File: src/rtl/phase_clock_gen.sv
// phase_clock_gen
//   Two-phase non-overlapping clock generator for the 6502 core and its bus
//   slaves. All logic runs on i_clk. The phase outputs are levels and strobes,
//   and are never used as clocks.
//
//   Optional feature macro: PHASE_CLOCK_GEN_CYCLE_COUNTER_EN
//     defined   -> o_cycle_count counts completed CPU cycles (wraps)
//     undefined -> o_cycle_count is tied to 0 (no counter flops)
//
//   Ports
//     i_clk          system clock
//     i_reset_n      asynchronous active-low reset
//     i_run          1 = free-run, 0 = halt at next cycle boundary
//     i_step         rising edge requests one CPU cycle while halted
//     i_rdy          0 = stretch current phi1 (sampled on its last clock)
//     o_phi1         phase 1 level
//     o_phi2         phase 2 level
//     o_phi1_start   one-clock pulse on first clock of phi1
//     o_phi2_end     one-clock pulse on last clock of phi2
//     o_halted       generator is halted
//     o_cycle_count  completed CPU cycles
module phase_clock_gen #(
    parameter int PHI1_W = 1,
    parameter int PHI2_W = 1,
    parameter int GAP_W  = 1,
    parameter int CNT_W  = 32
) (
    input  logic             i_clk,
    input  logic             i_reset_n,
    input  logic             i_run,
    input  logic             i_step,
    input  logic             i_rdy,
    output logic             o_phi1,
    output logic             o_phi2,
    output logic             o_phi1_start,
    output logic             o_phi2_end,
    output logic             o_halted,
    output logic [CNT_W-1:0] o_cycle_count
);

    localparam int MAX_12 = (PHI1_W > PHI2_W) ? PHI1_W : PHI2_W;
    localparam int MAX_W  = (MAX_12 > GAP_W) ? MAX_12 : GAP_W;
    localparam int SC_W   = (MAX_W > 1) ? $clog2(MAX_W) : 1;

    localparam logic [SC_W-1:0] PHI1_LAST = SC_W'(PHI1_W - 1);
    localparam logic [SC_W-1:0] PHI2_LAST = SC_W'(PHI2_W - 1);
    localparam logic [SC_W-1:0] GAP_LAST  = SC_W'(GAP_W - 1);

    typedef enum logic [2:0] {
        S_HALT,
        S_PHI1,
        S_GAP1,
        S_PHI2,
        S_GAP2
    } state_t;

    state_t          state;
    state_t          state_nxt;
    logic [SC_W-1:0] sub;
    logic [SC_W-1:0] sub_nxt;

    logic step_s1;
    logic step_s2;
    logic step_d;
    logic step_rise;
    logic step_pending;

    assign step_rise = step_s2 & ~step_d;

    // Next-state decode; outputs below are registered from these values so
    // that each output matches the state it describes in the same clock.
    always_comb begin
        state_nxt = state;
        sub_nxt   = sub + 1'b1;
        case (state)
            S_HALT: begin
                sub_nxt = '0;
                if (i_run || step_pending)
                    state_nxt = S_PHI1;
            end
            S_PHI1: begin
                if (sub == PHI1_LAST) begin
                    if (i_rdy) begin
                        state_nxt = S_GAP1;
                        sub_nxt   = '0;
                    end else begin
                        // RDY low: hold on the last phi1 clock
                        sub_nxt = sub;
                    end
                end
            end
            S_GAP1: begin
                if (sub == GAP_LAST) begin
                    state_nxt = S_PHI2;
                    sub_nxt   = '0;
                end
            end
            S_PHI2: begin
                if (sub == PHI2_LAST) begin
                    state_nxt = S_GAP2;
                    sub_nxt   = '0;
                end
            end
            S_GAP2: begin
                if (sub == GAP_LAST) begin
                    state_nxt = i_run ? S_PHI1 : S_HALT;
                    sub_nxt   = '0;
                end
            end
            default: begin
                state_nxt = S_HALT;
                sub_nxt   = '0;
            end
        endcase
    end

    always_ff @(posedge i_clk or negedge i_reset_n) begin
        if (!i_reset_n) begin
            state        <= S_HALT;
            sub          <= '0;
            step_s1      <= 1'b0;
            step_s2      <= 1'b0;
            step_d       <= 1'b0;
            step_pending <= 1'b0;
            o_phi1       <= 1'b0;
            o_phi2       <= 1'b0;
            o_phi1_start <= 1'b0;
            o_phi2_end   <= 1'b0;
            o_halted     <= 1'b0;
        end else begin
            state   <= state_nxt;
            sub     <= sub_nxt;
            step_s1 <= i_step;
            step_s2 <= step_s1;
            step_d  <= step_s2;

            // Step requests only latch while halted; entering phi1 consumes them.
            if (state_nxt == S_PHI1)
                step_pending <= 1'b0;
            else if (step_rise && state == S_HALT)
                step_pending <= 1'b1;

            o_phi1       <= (state_nxt == S_PHI1);
            o_phi2       <= (state_nxt == S_PHI2);
            // A stretch stays in PHI1, so the start strobe is not repeated.
            o_phi1_start <= (state_nxt == S_PHI1) && (state != S_PHI1);
            o_phi2_end   <= (state_nxt == S_PHI2) && (sub_nxt == PHI2_LAST);
            o_halted     <= (state_nxt == S_HALT);
        end
    end

`ifdef PHASE_CLOCK_GEN_CYCLE_COUNTER_EN
    logic [CNT_W-1:0] cycle_count;

    always_ff @(posedge i_clk or negedge i_reset_n) begin
        if (!i_reset_n)
            cycle_count <= '0;
        else if (o_phi2_end)
            cycle_count <= cycle_count + 1'b1;
    end

    assign o_cycle_count = cycle_count;
`else
    assign o_cycle_count = '0;
`endif

endmodule

File: config.mk
export PLATFORM = ihp-sg13g2
export DESIGN_NAME = phase_clock_gen
export DESIGN_NICKNAME = d
export VERILOG_FILES = /design/src/rtl/phase_clock_gen.sv
export SDC_FILE = /design/constraint.sdc
export NUM_CORES = 1
export LEC_CHECK = 0
export BUFFER_PORTS_ARGS = -buffer_cell sg13g2_buf_2
export CAP_MARGIN = 0
export CORE_AREA = 18 18 81 84
export CTS_CLUSTER_DIAMETER = 30
export DETAILED_ROUTE_END_ITERATION = 8
export DIE_AREA = 0 0 99 102
export GPL_ROUTABILITY_DRIVEN = 0
export GPL_TIMING_DRIVEN = 1
export PLACE_DENSITY = 0.63
export SETUP_SLACK_MARGIN = 0.15
export SLEW_MARGIN = 10
export SYNTH_ARGS = -nofsm -noshare
export SYNTH_HDL_FRONTEND = slang
export SYNTH_SLANG_ARGS = --single-unit
File: constraint.sdc
create_clock -name i_clk -period 0.8 [get_ports i_clk]
set_clock_uncertainty 0.05 [all_clocks]
set_input_delay 0.16 -clock i_clk [delete_from_list [all_inputs] [get_ports i_clk]]
set_output_delay 0.16 -clock i_clk [all_outputs]
set_load 0.01 [all_outputs]
==> impl_metrics.env, run 1 <==
export IMPL_fp_dieH_um=102
export IMPL_grt_pass1_wl_mm=2.95
export IMPL_drive_above_1_share=0.284
export IMPL_crit_required_ns=0.78
export IMPL_numCtsBuffers=3
export IMPL_rows=17
export IMPL_path_delay_family="flip-flops"
export IMPL_synthTopCellsByArea="dfrbpq_1, buf_1, buf_16"
export IMPL_die_area_um2=10100
export IMPL_drt_first_pass_iters=4
export IMPL_cts_buffer_depth=2
export IMPL_p_int_mw=1.35
export IMPL_portBuffers=9
export IMPL_switching_power_uw=463
export IMPL_drt_initial_drc_count=47
export IMPL_rsz0062_at_grt="true"
export IMPL_post_route_cell_area_um2=1230
export IMPL_arrival_ns=0.69
export IMPL_ir_drop_v=0.0131
export IMPL_seq_area_frac_synth=0.499
export IMPL_dpl_instance_area_um2=1130
export IMPL_core_area_um2=4010
export IMPL_cp_max_fo=6
export IMPL_first_global_vias=433
export IMPL_sw_frac_of_total=0.255
export IMPL_synth_cell_types=20
export IMPL_wire_per_inst_um=21.9
export IMPL_slew_violations=0
export IMPL_dp_cells=80
export IMPL_grtUsageTotal=0.0274
export IMPL_p_clk_frac=0.101
export IMPL_area_growth_pct=14.1
export IMPL_finalCriticalPeriod_ns=0.716
export IMPL_p_comb_frac=0.288
export IMPL_final_util=0.307
export IMPL_grt_start_max_net_pins=9
export IMPL_yosysWarnings=1
export IMPL_start_kind="flop"
export IMPL_yosys_area_top_type_share=0.499
export IMPL_worst_slew_margin_rel=0.943
export IMPL_dp_hpwl_mm=1.58
export IMPL_criticalPathCategory="reg2reg"
export IMPL_diodes=0
export IMPL_clock_root_buffer="buf_2"
export IMPL_num_tap_cells=0
export IMPL_ys_ff_latch=11
export IMPL_drv_fanout=0
export IMPL_tightestPinTransition_ns=0.144
export IMPL_routed_via_density=4.22
export IMPL_cp_cell_sequence="nand2b_1 > nand2_1 > a221oi_1"
export IMPL_cts_tree="built"
export IMPL_path_clk_slew_ns=0.06
export IMPL_final_setup_worst_slack_ns=0.0838
export IMPL_setup_viol=0
export IMPL_clock_latency_ns=0.16
export IMPL_seqPwrFrac=0.611
export IMPL_drc_errors=0
export IMPL_netlist_instances=72
export IMPL_yosysMostFrequentCell="buf_1"
export IMPL_timing_fmax_mhz=1400
export IMPL_vias=371
export IMPL_max_cap_violations=0
export IMPL_timing_final_hold_violations=0
export IMPL_instances_no_fill=88
export IMPL_timing_hold_ws_ns=0.0281
export IMPL_boundaryPins=42
export IMPL_tns_ns=0
export IMPL_pre_cts_slack_ns=0.102
export IMPL_synthFlopType="dfrbpq_1"
export IMPL_syn_cell_area_um2=1080
export IMPL_synth_area_per_cell_um2=15.0
export IMPL_nets=94
export IMPL_path_buf_inv=0
export IMPL_crit_path_top_delay_cell="dfrbpq_2"
export IMPL_finalCritPeriodShare=0.895
export IMPL_cp_end_kind="flop"
export IMPL_h_tree_depth=1
export IMPL_antenna_found_initial=0
export IMPL_p_total_mw=1.82
export IMPL_leakage_nw=180
export IMPL_hp_class="in2reg"
export IMPL_powerDensity_nw_per_um2=1470
export IMPL_cts_sinks=11
export IMPL_drt_wl_total_mm=1.93
export IMPL_chipWidth_um=99
export IMPL_outcome="completed"
export IMPL_yosys_area_top_type="dfrbpq_1"
export IMPL_final_antenna_net_count=0
export IMPL_start_util=0.269
export IMPL_synth_common_cells="buf_1, dfrbpq_1, inv_1, a21oi_1"
export IMPL_grt_overflow=0
export IMPL_max_stage_delay_ns=0.24
layer usage:
layer	GRT usage	vias up	routed length, um
Metal4	0	0	19
Metal5	0	-	0
Metal1	-	203	-
Metal3	0.0557	5	1060
Metal2	0.0531	163	854
area by class of cell:
cell class / count / area [um2]
clock buffers: 3 / 27.2
clock inverters: 1 / 5.44
fillers: 264 / 2780
inverters: 4 / 23.6
multi-input cells: 22 / 234
flip-flops and latches: 11 / 546
tie cells: 32 / 232
repair buffers: 15 / 163
worst paths after layout:
kind | depth (start not counted) | endpoint | start | slack [ns]
setup / recovery | 3 | step_pending$_DFFE_PN0P_ | state[2]$_DFF_PN0_ | 0.08
hold / removal | 1 | step_s1$_DFF_PN0_ | i_step | 0.03
setup reg to reg | 3 | step_pending$_DFFE_PN0P_ | state[2]$_DFF_PN0_ | 0.08
hold reg to reg | 0 | step_s2$_DFF_PN0_ | step_s1$_DFF_PN0_ | 0.15
max in group asynchronous | 2 | step_s1$_DFF_PN0_ | i_reset_n | 0.40
min in group asynchronous | 1 | o_phi1$_DFF_PN0_ | i_reset_n | 0.14
power groups by stage:
stage	logic, mW	registers (mW)	clock network [mW]
2_1_floorplan	0.383	1.09	0
3_3_place_gp	0.412	1.10	0
3_5_place_dp	0.414	1.10	0
4_1_cts	0.443	1.08	0.189
5_1_grt	0.595	1.12	0.213
6_report	0.523	1.11	0.184
state kept, by name (all words and copies together) (netlist names):
name,cells
state,3
o_halted,1
o_phi1,1
o_phi1_start,1
o_phi2,1
step_d,1
step_pending,1
step_s1,1
step_s2,1
cell families after synthesis:
| group | Yosys count | share of synthesized area |
|---|---|---|
| AOI/OAI and AO/OA | 8 | 0.0790 |
| and+or+nand+nor | 14 | 0.131 |
| DFF | 11 | 0.499 |
| other | 1 | 0.00672 |
| buffers and inverters | 38 | 0.284 |
placed cells by master (no fill, tap or decap), types with 2 or more instances in the layout:
master,instances
nand2_1,2
dfrbpq_1,7
nor2_2,3
and2_1,2
buf_8,2
buf_1,4
or2_1,2
buf_2,11
o21ai_1,2
a21oi_1,3
dfrbpq_2,4
inv_1,4
tielo,32
repair_timing:
item | 4_1_cts | 5_1_grt
gates resized for setup | 0 | 6
endpoints found under the hold margin | 0 | 0
pin swaps | 3 | 2
setup buffers | 3 | 1
endpoints found under the setup margin | 7 | 12
hold buffers | 0 | 0
(Power assumes the default switching activity.)
==> run 2: changes to the inputs <==
CTS_CLUSTER_SIZE = 7   (was unset)
PLACE_DENSITY = unset   (was 0.63)
PLACE_DENSITY_LB_ADDON = 0.1   (was unset)
==> run 2 against run 1 <==
Die area is the same. Register-to-register slack lost 0.02 ns. Maximum frequency shrank 2.3%. Setup slack lost 0.017 ns.
==> impl_metrics.env, run 2 (same netlist as run 1, synthesis figures left out) <==
export IMPL_outcome="completed"
export IMPL_clock_root_buffer="buf_2"
export IMPL_path_clk_slew_ns=0.07
export IMPL_start_util=0.269
export IMPL_antenna_found_initial=0
export IMPL_ir_drop_v=0.00580
export IMPL_hp_class="in2reg"
export IMPL_clock_latency_ns=0.16
export IMPL_drt_initial_drc_count=19
export IMPL_min_delay_start="i_run"
export IMPL_cts_tree="built"
export IMPL_arrival_ns=0.74
export IMPL_tightestPinTransition_ns=0.158
export IMPL_top_register="state"
export IMPL_drc_errors=0
export IMPL_chipWidth_um=99
export IMPL_hold_path_cell_count=2
export IMPL_boundaryPins=42
export IMPL_start_kind="flop"
export IMPL_numCtsBuffers=3
export IMPL_final_common_cell="tielo"
export IMPL_grt_pass1_wl_mm=3.08
export IMPL_largest_reg_flops=3
export IMPL_cts_buffer_depth=2
export IMPL_die_area_um2=10100
export IMPL_fp_dieH_um=102
export IMPL_leakage_nw=172
export IMPL_reg2reg_slack_ns=0.07
export IMPL_grt_overflow=0
export IMPL_diodes=0
export IMPL_finalCritPeriodShare=0.916
export IMPL_wire_per_inst_um=22.3
export IMPL_grtUsageTotal=0.0298
export IMPL_num_tap_cells=0
export IMPL_timing_fmax_mhz=1360
export IMPL_r2r_cells=3
export IMPL_routed_via_density=4.14
export IMPL_worst_slew_margin_rel=0.937
export IMPL_drive_above_1_share=0.274
export IMPL_dp_hpwl_mm=1.61
export IMPL_cts_sinks=11
export IMPL_reg2reg_to="o_phi1$_DFF_PN0_"
export IMPL_cp_max_fo=6
export IMPL_final_antenna_net_count=0
export IMPL_drv_fanout=0
export IMPL_area_growth_pct=19.2
export IMPL_hold_end="o_halted$_DFF_PN0_"
export IMPL_tns_ns=0
export IMPL_powerDensity_nw_per_um2=1440
export IMPL_p_total_mw=1.86
export IMPL_timing_hold_ws_ns=0.0933
export IMPL_grt_start_max_net_pins=8
export IMPL_rsz0062_at_grt="true"
export IMPL_nets=101
export IMPL_criticalPathCategory="reg2reg"
export IMPL_first_global_vias=401
export IMPL_vias=393
export IMPL_crit_path_top_delay_cell="dfrbpq_2"
export IMPL_setup_viol=0
export IMPL_finalCriticalPeriod_ns=0.733
export IMPL_cp_cell_sequence="inv_4 > nor4_2 > or2_1"
export IMPL_crit_required_ns=0.80
export IMPL_max_cap_violations=0
export IMPL_max_stage_delay_ns=0.25
export IMPL_cp_end_kind="flop"
export IMPL_rows=17
export IMPL_h_tree_depth=1
export IMPL_portBuffers=9
export IMPL_drt_first_pass_iters=3
export IMPL_core_area_um2=4010
export IMPL_mostFrequentLayoutCells="tielo, buf_2, buf_1"
export IMPL_drt_wl_total_mm=2.12
export IMPL_timing_final_hold_violations=0
export IMPL_slew_violations=0
export IMPL_worstReg2RegStart="state[0]$_DFF_PN0_"
==> run 2: per-stage QoR <==
stage	std cells	utilization	setup slack [ns]	instance area, um2
final	95	0.321	0.0671	1290
after global routing	95	0.321	0.00826	1290
after CTS	94	0.312	0.0818	1250
after detailed placement	80	0.284	0.0765	1140
after global placement	80	0.284	0.0718	1140
after floorplan	103	-	0.131	1310
==> run 2: what timing repair did <==
item                       4_1_cts  5_1_grt
setup endpoints to repair        8       13
gates resized for setup          2        4
pin swaps                        6        1
setup buffers                   10        0
hold endpoints to repair         0        1
hold buffers                     0        1
==> run 2: critical path, delay by kind of cell (launching register included) <==
kind	cells	cell delay (ns)
and+or+nand+nor	2	0.29
DFF	1	0.25
buffers and inverters	1	0.04
==> run 2: layout make-up <==
type	instances	area, um2
clock inverters	1	5.44
tie cells	32	232
repair buffers	22	203
clock buffers	3	27.2
multi-input cells	22	247
fillers	279	2720
flip-flops and latches	11	544
inverters	4	27.2
==> run 2: worst max-delay path by stage <==
stage	slack, ns	from	depth (start not counted)	to
4_1_cts	0.08	state[2]$_DFF_PN0_	3	step_pending$_DFFE_PN0P_
2_1_floorplan	0.13	state[1]$_DFF_PN0_	4	step_pending$_DFFE_PN0P_
6_report	0.07	state[0]$_DFF_PN0_	3	o_phi1$_DFF_PN0_
5_1_grt	0.008	state[0]$_DFF_PN0_	3	o_phi1$_DFF_PN0_
3_5_place_dp	0.08	state[2]$_DFF_PN0_	3	step_pending$_DFFE_PN0P_
3_3_place_gp	0.07	state[2]$_DFF_PN0_	3	step_pending$_DFFE_PN0P_
==> run 2: layer usage <==
metal	routed length [um]	global-route usage	vias to the layer above
Metal5	0	0	-
Metal4	14	0	0
Metal3	1020	0.0491	2
Metal2	1080	0.0724	173
Metal1	-	-	218
==> run 2: power breakdown <==
part           internal [mW]  switching, mW
Combinational          0.278          0.299
Sequential             0.994         0.0906
Clock                 0.0788          0.116
Total                   1.35          0.506
